$ cat config.mk
export PLATFORM = ihp-sg13g2
export DESIGN_NAME = column_scheduler_flat
export DESIGN_NICKNAME = d
export VERILOG_FILES = /design/src/rtl/column_scheduler_if.sv /design/src/rtl/column_scheduler.sv /design/src/flat_wrapper.sv
export SDC_FILE = /design/constraint.sdc
export NUM_CORES = 1
export LEC_CHECK = 0
export BUFFER_PORTS_ARGS = -buffer_cell sg13g2_buf_4
export CAP_MARGIN = 40
export CORE_MARGIN = 30
export CORE_UTILIZATION = 50
export CTS_BUF_LIST = sg13g2_buf_16
export DETAILED_ROUTE_END_ITERATION = 8
export PLACE_DENSITY = 0.91
export SKIP_LAST_GASP = 1
export SYNTH_ARGS = -nofsm -noshare
export SYNTH_HDL_FRONTEND = slang
export SYNTH_SLANG_ARGS = --single-unit
$ cat constraint.sdc
create_clock -name clk_in -period 1.75 [get_ports clk_in]
set_input_delay 0.35 -clock clk_in [delete_from_list [all_inputs] [get_ports clk_in]]
set_output_delay 0.35 -clock clk_in [all_outputs]
set_load 0.005 [all_outputs]
$ cat src/rtl/column_scheduler_if.sv
`timescale 1ns/1ps
// column_scheduler_if: bundles the slot/mask/ready inputs and the column
// strobe outputs of column_scheduler. The master modport is the scheduler
// side; the slave modport is the environment (col_calc, frame sources,
// HUB75 driver).
//
// Handshake: hub75_ready is a level from the driver. Each rising edge is
// one request for the next column pair; requests are latched, never lost,
// and at most one is outstanding. The scheduler answers a request with a
// single-cycle load_col/data_valid pulse carrying col_num1/col_num2. The
// driver applies no backpressure to that pulse.
interface column_scheduler_if #(
    parameter int ROTATIONAL_RES = 256,
    parameter int SCAN_RATE      = 32
);
    localparam int RW = $clog2(ROTATIONAL_RES);
    localparam int CW = $clog2(SCAN_RATE);

    logic [RW-1:0]        dtheta;
    logic [SCAN_RATE-1:0] col_mask;
    logic                 hub75_ready;
    logic [CW-1:0]        gen_col_index;
    logic                 load_col;
    logic [CW-1:0]        col_num1;
    logic [CW:0]          col_num2;
    logic                 data_valid;
    logic                 sweep_done;
    logic [15:0]          abort_count;
    // Current sequencer state, exported for observation only.
    logic [1:0]           state_dbg;

    modport master (
        input  dtheta, col_mask, hub75_ready,
        output gen_col_index, load_col, col_num1, col_num2, data_valid,
               sweep_done, abort_count, state_dbg
    );

    modport slave (
        output dtheta, col_mask, hub75_ready,
        input  gen_col_index, load_col, col_num1, col_num2, data_valid,
               sweep_done, abort_count, state_dbg
    );
endinterface

$ cat src/rtl/column_scheduler.sv
`timescale 1ns/1ps
// column_scheduler: control-only sequencer for the two-column HUB75 stream.
// For every rotational slot it walks the masked column pairs, presents the
// index to the frame sources, waits out the generator latency and then
// strobes one pair per rising edge of hub75_ready.
// Optional feature: define COLUMN_SCHED_STATS_EN to count aborted sweeps.
module column_scheduler #(
    parameter int ROTATIONAL_RES = 256,
    parameter int SCAN_RATE      = 32,
    parameter int GEN_LATENCY    = 2
) (
    input logic                clk_in,
    input logic                rst_in,
    column_scheduler_if.master bus
);
    localparam int RW = $clog2(ROTATIONAL_RES);
    localparam int CW = $clog2(SCAN_RATE);
    localparam int LW = $clog2(GEN_LATENCY + 1);
    localparam logic [CW-1:0] LAST_PTR = CW'(SCAN_RATE - 1);
    localparam logic [LW-1:0] LAT_LAST = LW'(GEN_LATENCY - 1);
    localparam logic [CW:0]   PAIR_OFS = (CW + 1)'(SCAN_RATE);

    typedef enum logic [1:0] {
        SCAN       = 2'd0,
        WAIT_GEN   = 2'd1,
        WAIT_READY = 2'd2,
        DONE       = 2'd3
    } state_t;

    state_t        state, state_nxt;
    logic [CW-1:0] ptr, ptr_nxt;
    logic [LW-1:0] lat_cnt, lat_cnt_nxt;
    logic [RW-1:0] old_dtheta;
    logic          ready_prev;
    logic          ready_pending, pending_nxt;
    logic          emit;
    logic          slot_change;
    logic          ready_edge;
    logic          load_col_q, data_valid_q;
    logic [CW-1:0] col_num1_q;
    logic [CW:0]   col_num2_q;

    assign slot_change = (bus.dtheta != old_dtheta);
    assign ready_edge  = bus.hub75_ready & ~ready_prev;

    // Next-state logic: a slot change overrides everything, including an
    // emission that would otherwise happen this cycle.
    always_comb begin
        state_nxt   = state;
        ptr_nxt     = ptr;
        lat_cnt_nxt = lat_cnt;
        emit        = 1'b0;
        if (slot_change) begin
            state_nxt = SCAN;
            ptr_nxt   = '0;
        end else begin
            case (state)
                SCAN: begin
                    if (bus.col_mask[ptr]) begin
                        state_nxt   = WAIT_GEN;
                        lat_cnt_nxt = '0;
                    end else if (ptr == LAST_PTR) begin
                        state_nxt = DONE;
                    end else begin
                        ptr_nxt = ptr + 1'b1;
                    end
                end
                WAIT_GEN: begin
                    lat_cnt_nxt = lat_cnt + 1'b1;
                    if (lat_cnt == LAT_LAST) state_nxt = WAIT_READY;
                end
                WAIT_READY: begin
                    if (ready_pending) begin
                        emit = 1'b1;
                        if (ptr == LAST_PTR) begin
                            state_nxt = DONE;
                        end else begin
                            ptr_nxt   = ptr + 1'b1;
                            state_nxt = SCAN;
                        end
                    end
                end
                DONE: begin
                    state_nxt = DONE;
                end
                default: begin
                    state_nxt = SCAN;
                end
            endcase
        end
        // A new edge wins over the clear so a request arriving during an
        // emission is kept for the next pair.
        pending_nxt = ready_edge | (ready_pending & ~emit);
    end

    // State, pointer, edge tracking and registered output strobes.
    always_ff @(posedge clk_in or posedge rst_in) begin
        if (rst_in) begin
            state         <= SCAN;
            ptr           <= '0;
            lat_cnt       <= '0;
            old_dtheta    <= '0;
            ready_prev    <= 1'b0;
            ready_pending <= 1'b0;
            load_col_q    <= 1'b0;
            data_valid_q  <= 1'b0;
            col_num1_q    <= '0;
            col_num2_q    <= '0;
        end else begin
            state         <= state_nxt;
            ptr           <= ptr_nxt;
            lat_cnt       <= lat_cnt_nxt;
            old_dtheta    <= bus.dtheta;
            ready_prev    <= bus.hub75_ready;
            ready_pending <= pending_nxt;
            load_col_q    <= emit;
            data_valid_q  <= emit;
            if (emit) begin
                col_num1_q <= ptr;
                col_num2_q <= {1'b0, ptr} + PAIR_OFS;
            end
        end
    end

    assign bus.gen_col_index = ptr;
    assign bus.load_col      = load_col_q;
    assign bus.data_valid    = data_valid_q;
    assign bus.col_num1      = col_num1_q;
    assign bus.col_num2      = col_num2_q;
    assign bus.sweep_done    = (state == DONE);
    assign bus.state_dbg     = state;

`ifdef COLUMN_SCHED_STATS_EN
    logic [15:0] abort_cnt;

    // Count sweeps cut short by a slot change; saturates instead of wrapping.
    always_ff @(posedge clk_in or posedge rst_in) begin
        if (rst_in) begin
            abort_cnt <= 16'd0;
        end else if (slot_change && (state != DONE) && (abort_cnt != 16'hFFFF)) begin
            abort_cnt <= abort_cnt + 16'd1;
        end
    end

    assign bus.abort_count = abort_cnt;
`else
    assign bus.abort_count = 16'd0;
`endif
endmodule

$ cat src/flat_wrapper.sv
// flat-port wrapper written by rule: the top's interface ports become plain ports
module column_scheduler_flat 
#(
    parameter int ROTATIONAL_RES = 256,
    parameter int SCAN_RATE      = 32,
    parameter int GEN_LATENCY    = 2
)
  (clk_in, rst_in, bus_dtheta, bus_col_mask, bus_hub75_ready, bus_gen_col_index, bus_load_col, bus_col_num1, bus_col_num2, bus_data_valid, bus_sweep_done, bus_abort_count, bus_state_dbg);
  column_scheduler_if #(.ROTATIONAL_RES(ROTATIONAL_RES), .SCAN_RATE(SCAN_RATE)) bus_i ();
  input logic clk_in;
  input logic rst_in;
  input wire logic [$bits(bus_i.dtheta)-1:0] bus_dtheta;
  input wire logic [$bits(bus_i.col_mask)-1:0] bus_col_mask;
  input wire logic [$bits(bus_i.hub75_ready)-1:0] bus_hub75_ready;
  output wire logic [$bits(bus_i.gen_col_index)-1:0] bus_gen_col_index;
  output wire logic [$bits(bus_i.load_col)-1:0] bus_load_col;
  output wire logic [$bits(bus_i.col_num1)-1:0] bus_col_num1;
  output wire logic [$bits(bus_i.col_num2)-1:0] bus_col_num2;
  output wire logic [$bits(bus_i.data_valid)-1:0] bus_data_valid;
  output wire logic [$bits(bus_i.sweep_done)-1:0] bus_sweep_done;
  output wire logic [$bits(bus_i.abort_count)-1:0] bus_abort_count;
  output wire logic [$bits(bus_i.state_dbg)-1:0] bus_state_dbg;
  assign bus_i.dtheta = bus_dtheta;
  assign bus_i.col_mask = bus_col_mask;
  assign bus_i.hub75_ready = bus_hub75_ready;
  assign bus_gen_col_index = bus_i.gen_col_index;
  assign bus_load_col = bus_i.load_col;
  assign bus_col_num1 = bus_i.col_num1;
  assign bus_col_num2 = bus_i.col_num2;
  assign bus_data_valid = bus_i.data_valid;
  assign bus_sweep_done = bus_i.sweep_done;
  assign bus_abort_count = bus_i.abort_count;
  assign bus_state_dbg = bus_i.state_dbg;
  column_scheduler #(.ROTATIONAL_RES(ROTATIONAL_RES), .SCAN_RATE(SCAN_RATE), .GEN_LATENCY(GEN_LATENCY)) u_core (.clk_in(clk_in), .rst_in(rst_in), .bus(bus_i));
endmodule
==> metrics.csv, run 1 <==
metric,value,unit
Cells after Synth,184,
RSZ-0062 raised after global routing,no,
Longest Clk Path Bufs,2,
# Max-Cap Violations,0,
Slew Limit Fails,0,
initial antenna violation count,0,
number of diodes,0,
TritonCTS buffer count,5,
"Primary FF master, synth",dfrbpq_1,
Mean Syn Cell Area,16.8,um2
share of layout cells above drive strength 1,30.0,%
DRC viols,0,
WS Path Type,flop to flop,
area of the core,5910,um2
Antenna Nets Post-Route,0,
DIE AREA,19200,um2
Period minus WS final,1.53,ns
status,"finished, final reports clean",
Reg-to-Reg Start,u_core.bus.gen_col_index[1],
crit path DAT,1.55,ns
distinct cell type count after synthesis,32,
post_cts resized,0,
CP max stage delay,0.32,ns
drt total wl,7470,um
setup tns final,0,ns
Port-buffer cells,63,
Ys Warns,1,
CP max-delay cell,dfrbpq_1,
"Top cell by count, worst path",mux2_1,
clock slew at reported path FFs,0.02,ns
worst-margin pin slew,0.237,ns
drt first-iter violations,73,
CTS root buf,buf_16,
GPL Wtd Cong,0.522,
Reg power frac,54.0,%
post-layout util,69.1,%
"Req. time, crit path",1.77,ns
Hold WC Path Type,flop to flop,
vias per cell,5.71,
H-tree levels,2,
Via Count,1427,
synthesized flop and latch total,26,
Clock Latency Late Sink,0.13,ns
"area leader, netlist",dfrbpq_1,
IO Count,80,
Synth top area share,41.2,%
pwr dens,369,nW/um2
worst clock skew,0.00220,ns
"top cells by count, synth","dfrbpq_1 (26), buf_1 (23), nor2_1 (22), mux2_1 (16), o21ai_1 (14)",
P_int,1.30,mW
hold_sp,u_core.bus.col_num2[5],
cell with the most instances after synthesis,dfrbpq_1,
kind of launch point of the worst setup path,flop,
First-pass DRT Iterations,4,
Worst Hold Slack,0.284,ns
f_max,0.653,GHz
Die H,139,um
"Seq/Total Area, Yosys",41.2,%
switching power,0.212,mW
Hold EP,u_core.bus.col_num2[5],
Hold Path Depth,1,
Avg WL per Cell,29.9,um
max-fanout violation count,0,
Initial Utilization,52.3,%
Pwr Total,1.51,mW
final hold violation count,0,
n_taps,0,
CTS tree,built,
Worst R2R Setup Slack,0.22,ns
Die X,139,um
clock share of power,38.7,%
vias in the first global route,1519,
fin crit share,87.5,%
Post-CTS Setup Bufs,0,
r2r endpoint,u_core.bus.gen_col_index[3],
LEAKAGE,149,nW
CP Max Fanout,6,
Comb power frac,7.3,%
relative slew slack,90.6,%
layout net count,293,
first-pass GRT wire length,11200,um
sw frac,14.1,%
Post-CTS Hold Fix Bufs,0,
Critical Path End Type,flop,
largest net degree at the start of global routing,9,
synth top area cells,"dfrbpq_1 (41%), mux2_1 (9.4%), buf_1 (5.4%)",
All-Layer GR Usage,5.34,%
total grt overflow,0,
clock sink count,26,
row cnt,20,
cell area after synthesis,3090,um2
Layout area overhead,32.2,%
R2R cell count,6,
crit-path cells,mux4_1 > mux2_1 > a221oi_1 > nor2_2 > o21ai_1 > mux2_1,
Max IR drop VDD,2.19,mV
DP HPWL,6560,um
final setup fails,0,
critical path, delay by kind of cell (launching register included):
family	cells	cell delay (ns)
compound gates	2	0.34
flops	1	0.32
mux	3	0.62
simple gates	1	0.14
power groups by stage:
stage / Combinational, mW / Clock, mW / Sequential (mW)
after global routing: 0.120 / 0.609 / 0.816
after detailed placement: 0.107 / 0 / 0.820
after CTS: 0.108 / 0.595 / 0.815
after floorplan: 0.0527 / 0 / 0.819
after global placement: 0.103 / 0 / 0.820
final: 0.110 / 0.585 / 0.815
metrics by stage:
step | std cells | instance area, um2 | setup slack [ns]
after floorplan | 199 | 3200 | 0.417
after global placement | 243 | 3850 | 0.265
after detailed placement | 243 | 3850 | 0.226
after CTS | 250 | 4090 | 0.231
after global routing | 250 | 4090 | 0.125
final | 250 | 4090 | 0.218
layout by cell type, fill, tap and decap left out:
cell type / count
o21ai_1: 14
nand2_2: 1
mux2_1: 16
buf_4: 63
a21oi_1: 4
nor2_2: 1
buf_8: 1
nor3_1: 3
buf_1: 11
nor2b_1: 1
buf_16: 5
a221oi_1: 4
or3_1: 1
or4_1: 4
nand3_1: 3
nand2_1: 5
nand2b_1: 5
or2_2: 1
inv_1: 13
nand4_1: 5
buf_2: 1
inv_2: 1
or2_1: 1
and2_1: 4
nor2_1: 22
nand3b_1: 2
nor4_1: 2
dfrbpq_1: 26
xor2_1: 8
tielo: 16
mux4_1: 4
mux2_2: 1
and3_1: 1
per-layer routing:
layer	global-route usage [%]	vias up	wire [um]
Metal1	-	750	-
Metal5	0	-	0
Metal4	0	0	237
Metal2	14.2	629	4240
Metal3	7.89	48	3000
cells by family after synthesis:
group           Yosys count  synth area share [%]
simple gates             62                  18.4
buf+inv                  44                  14.4
flops                    26                  41.2
compound gates           22                  7.16
mux                      21                  15.0
xor+xnor                  8                  3.75
other cells               1                 0.235
sequential cells by signal, indices dropped and copies added (netlist names):
name and cells:
u_core.lat_cnt 2, u_core.bus.col_num2 6, u_core.bus.load_col 1, u_core.ready_prev 1, u_core.bus.gen_col_index 5, u_core.ready_pending 1
u_core.bus.state_dbg 2, u_core.old_dtheta 8
cell type report:
class	instances	area, um2
Multi-Input combinational cell	113	1370
Clock inverter	2	10.9
Clock buffer	5	227
Tie cell	16	116
Inverter	12	67.1
Sequential cell	26	1270
Timing Repair Buffer	76	1030
Fill cell	283	1830
how the worst max path moves through the flow:
stage	start	end	slack (ns)
final	u_core.bus.gen_col_index[1]	u_core.bus.gen_col_index[3]	0.22
after global routing	u_core.bus.gen_col_index[1]	u_core.bus.gen_col_index[3]	0.12
after CTS	u_core.bus.gen_col_index[1]	u_core.bus.gen_col_index[2]	0.23
after detailed placement	bus_dtheta[1]	u_core.bus.gen_col_index[4]	0.23
after global placement	u_core.bus.gen_col_index[1]	u_core.bus.gen_col_index[3]	0.27
after floorplan	u_core.bus.gen_col_index[1]	u_core.bus.gen_col_index[0]	0.42
No activity file was read; power rests on OpenSTA's default activity.
==> inputs of run 2 (changes only) <==
--- a/config.mk
+++ b/config.mk
@@ -5,10 +5,11 @@
 export SDC_FILE = /design/constraint.sdc
 export NUM_CORES = 1
 export LEC_CHECK = 0
+export ABC_AREA = 1
 export BUFFER_PORTS_ARGS = -buffer_cell sg13g2_buf_4
 export CAP_MARGIN = 40
 export CORE_MARGIN = 30
-export CORE_UTILIZATION = 50
+export CORE_UTILIZATION = 49
 export CTS_BUF_LIST = sg13g2_buf_16
 export DETAILED_ROUTE_END_ITERATION = 8
 export PLACE_DENSITY = 0.91
==> run 2 against run 1 <==
Power fell by 1.2%. Non-clock buffer count did not move. Global-route usage rose by 0.45 points. Critical path type is now primary input to flop. Largest cell class unchanged.
==> metrics.csv, run 2 <==
metric,value,unit,change
status,"finished, final reports clean",,
combinational family with the most area after synthesis,simple AND/OR/NAND/NOR gates,,
Avg WL per Cell,26.8,um,-10%
Post-CTS Setup Bufs,0,,unchanged
row cnt,20,,unchanged
synth top area cells,"dfrbpq_1 (44%), nand2_1 (14%), nand3_1 (7.5%)",,
relative slew slack,89.2,%,-1.3 points
Worst Hold Slack,0.283,ns,-0.000920 ns
Clock Latency Late Sink,0.13,ns,about the same
Slew Limit Fails,0,,unchanged
Layout area overhead,39.8,%,
crit path DAT,1.54,ns,about the same
mux cell area share after synthesis,0,%,-15 points
H-tree levels,2,,unchanged
final setup fails,0,,unchanged
Period minus WS final,1.55,ns,+0.0205 ns
Post-CTS Hold Fix Bufs,0,,unchanged
Largest Register,u_core.old_dtheta,,
CTS tree,built,,
GPL Wtd Cong,0.521,,-0.27%
DIE AREA,18700,um2,-2.7%
DP HPWL,6400,um,-2.4%
Cells after Synth,221,,+20%
"Primary FF master, synth",dfrbpq_1,,
post-synthesis compound-gate area fraction,6.29,%,-0.87 points
# Max-Cap Violations,0,,unchanged
Hold WC Path Type,flop to flop,,
Pwr Total,1.49,mW,-1.2%
drt first-iter violations,83,,+14%
distinct cell type count after synthesis,20,,-38%
"area leader, netlist",dfrbpq_1,,
area of the core,5770,um2,-2.5%
WS Path Type,primary input to flop,,
cell area after synthesis,2890,um2,-6.7%
pwr dens,370,nW/um2,+0.13%
Mean Syn Cell Area,13.1,um2,-22%
TritonCTS buffer count,5,,unchanged
Max IR drop VDD,3.29,mV,+50%
layout filler cell count,288,,+1.8%
n_taps,0,,unchanged
worst clock skew,0.00125,ns,-0.000949 ns
worst-margin pin slew,0.270,ns,+0.0327 ns
Critical Path End Type,flop,,
Die H,137,um,-1.4%
Die X,137,um,-1.4%
"Seq/Total Area, Yosys",44.1,%,+3.0 points
Via Count,1541,,+8.0%
final hold violation count,0,,unchanged
All-Layer GR Usage,5.79,%,+0.45 points
clock sink count,26,,unchanged
vias in the first global route,1531,,+0.79%
XOR/XNOR Fraction of Synth Area,4.53,%,+0.77 points
clock slew at reported path FFs,0.02,ns,about the same
kind of launch point of the worst setup path,primary input,,
"Req. time, crit path",1.74,ns,-0.03 ns
post_cts resized,0,,unchanged
number of diodes,0,,unchanged
CTS root buf,buf_16,,
setup tns final,0,ns,unchanged
f_max,0.644,GHz,-1.3%
max FFs per register,8,,unchanged
DRC viols,0,,unchanged
most frequent cells in the layout,"buf_4 (63), nand2_1 (54), dfrbpq_1 (26), nand3_1 (24), inv_1 (19)",,
Initial Utilization,50.0,%,-2.3 points
initial antenna violation count,0,,unchanged
synthesized flop and latch total,26,,unchanged
vias per cell,5.28,,-7.5%
multi-input logic area,1310,um2,-4.5%
Longest Clk Path Bufs,2,,unchanged
First-pass DRT Iterations,4,,unchanged
"Design Area, Final",4040,um2,-1.3%
"most common cell after layout, fill and taps aside",buf_4,,
drt total wl,7810,um,+4.6%
CP Max Fanout,8,,+2
largest net degree at the start of global routing,9,,unchanged
post-synthesis simple-gate area fraction,34.4,%,+16 points
layout net count,335,,+14%
share of layout cells above drive strength 1,25.3,%,-4.7 points
first-pass GRT wire length,11500,um,+2.5%
Antenna Nets Post-Route,0,,unchanged
RSZ-0062 raised after global routing,no,,
Sequential cell area,1270,um2,unchanged
LEAKAGE,140,nW,-5.6%
Synth top area share,44.1,%,+3.0 points
IO Count,80,,unchanged
"top cells by count, synth","nand2_1 (54), dfrbpq_1 (26), buf_1 (24), nand3_1 (24), nor2_1 (18)",,
Placed Area,3800,um2,-1.4%
Ys Warns,1,,unchanged
fin crit share,88.7,%,+1.2 points
Port-buffer cells,63,,unchanged
max-fanout violation count,0,,unchanged
total grt overflow,0,,unchanged
cell with the most instances after synthesis,nand2_1,,
-- run 2: cell types whose count changed after synthesis, sizes merged, moves of 5 or more --
cell and delta:
nand2 +53, buf -5, mux2 -17, inv +5, nand3 +21, nor2 -5
nand4 -5
-- run 2: metal layers --
metal	global-route usage (%)	wire, um	up-vias
Metal1	-	-	831
Metal2	17.8	5050	679
Metal3	6.77	2660	31
Metal4	0	107	0
Metal5	0	0	-
-- run 2: area by class of cell --
cell class	instances	area share, %
multi-input cells	150	32.4
flip-flops and latches	26	31.6
repair buffers	76	25.0
clock buffers	5	5.62
tie cells	16	2.88
inverters	17	2.29
clock inverters	2	0.270
-- run 2: cells by family (layout without fill, tap and decap cells) --
| kind of cell | count (synthesis) | after routing |
|---|---|---|
| compound gates | 20 | 20 |
| xor+xnor | 9 | 9 |
| buf+inv | 44 | 100 |
| flops | 26 | 26 |
| other cells | 1 | 16 |
| simple gates | 121 | 121 |
-- run 2: critical path: stages --
cell     delay [ns]
buf_4          0.06
xor2_1         0.11
nor4_1         0.28
nand2_2        0.17
nor3_2         0.16
nand2_2        0.11
buf_1          0.16
o21ai_1        0.14
-- run 2: report_power, final --
part	total, mW	internal, mW	switching (mW)
Combinational	0.0989	0.0601	0.0388
Sequential	0.809	0.806	0.00348
Clock	0.583	0.419	0.164
-- run 2: stage by stage --
stage | cells | setup WS [ns] | util [%]
2_1_floorplan | 236 | 0.436 | -
3_3_place_gp | 285 | 0.263 | 65.8
3_5_place_dp | 285 | 0.213 | 65.8
4_1_cts | 292 | 0.232 | 69.9
5_1_grt | 292 | 0.122 | 69.9
6_report | 292 | 0.198 | 69.9
-- run 2: path summary, 6_finish.rpt --
check,startpoint,slack [ns],end,cells past startpoint
setup / recovery,bus_dtheta[6],0.20,u_core.bus.col_num2[3],8
max in group asynchronous,rst_in,0.90,u_core.lat_cnt[0],3
hold reg to reg,u_core.bus.col_num2[5],0.28,u_core.bus.col_num2[5],1
min in group asynchronous,rst_in,0.53,u_core.old_dtheta[2],2
setup reg to reg,u_core.old_dtheta[6],0.29,u_core.bus.col_num2[3],7
hold / removal,u_core.bus.col_num2[5],0.28,u_core.bus.col_num2[5],1
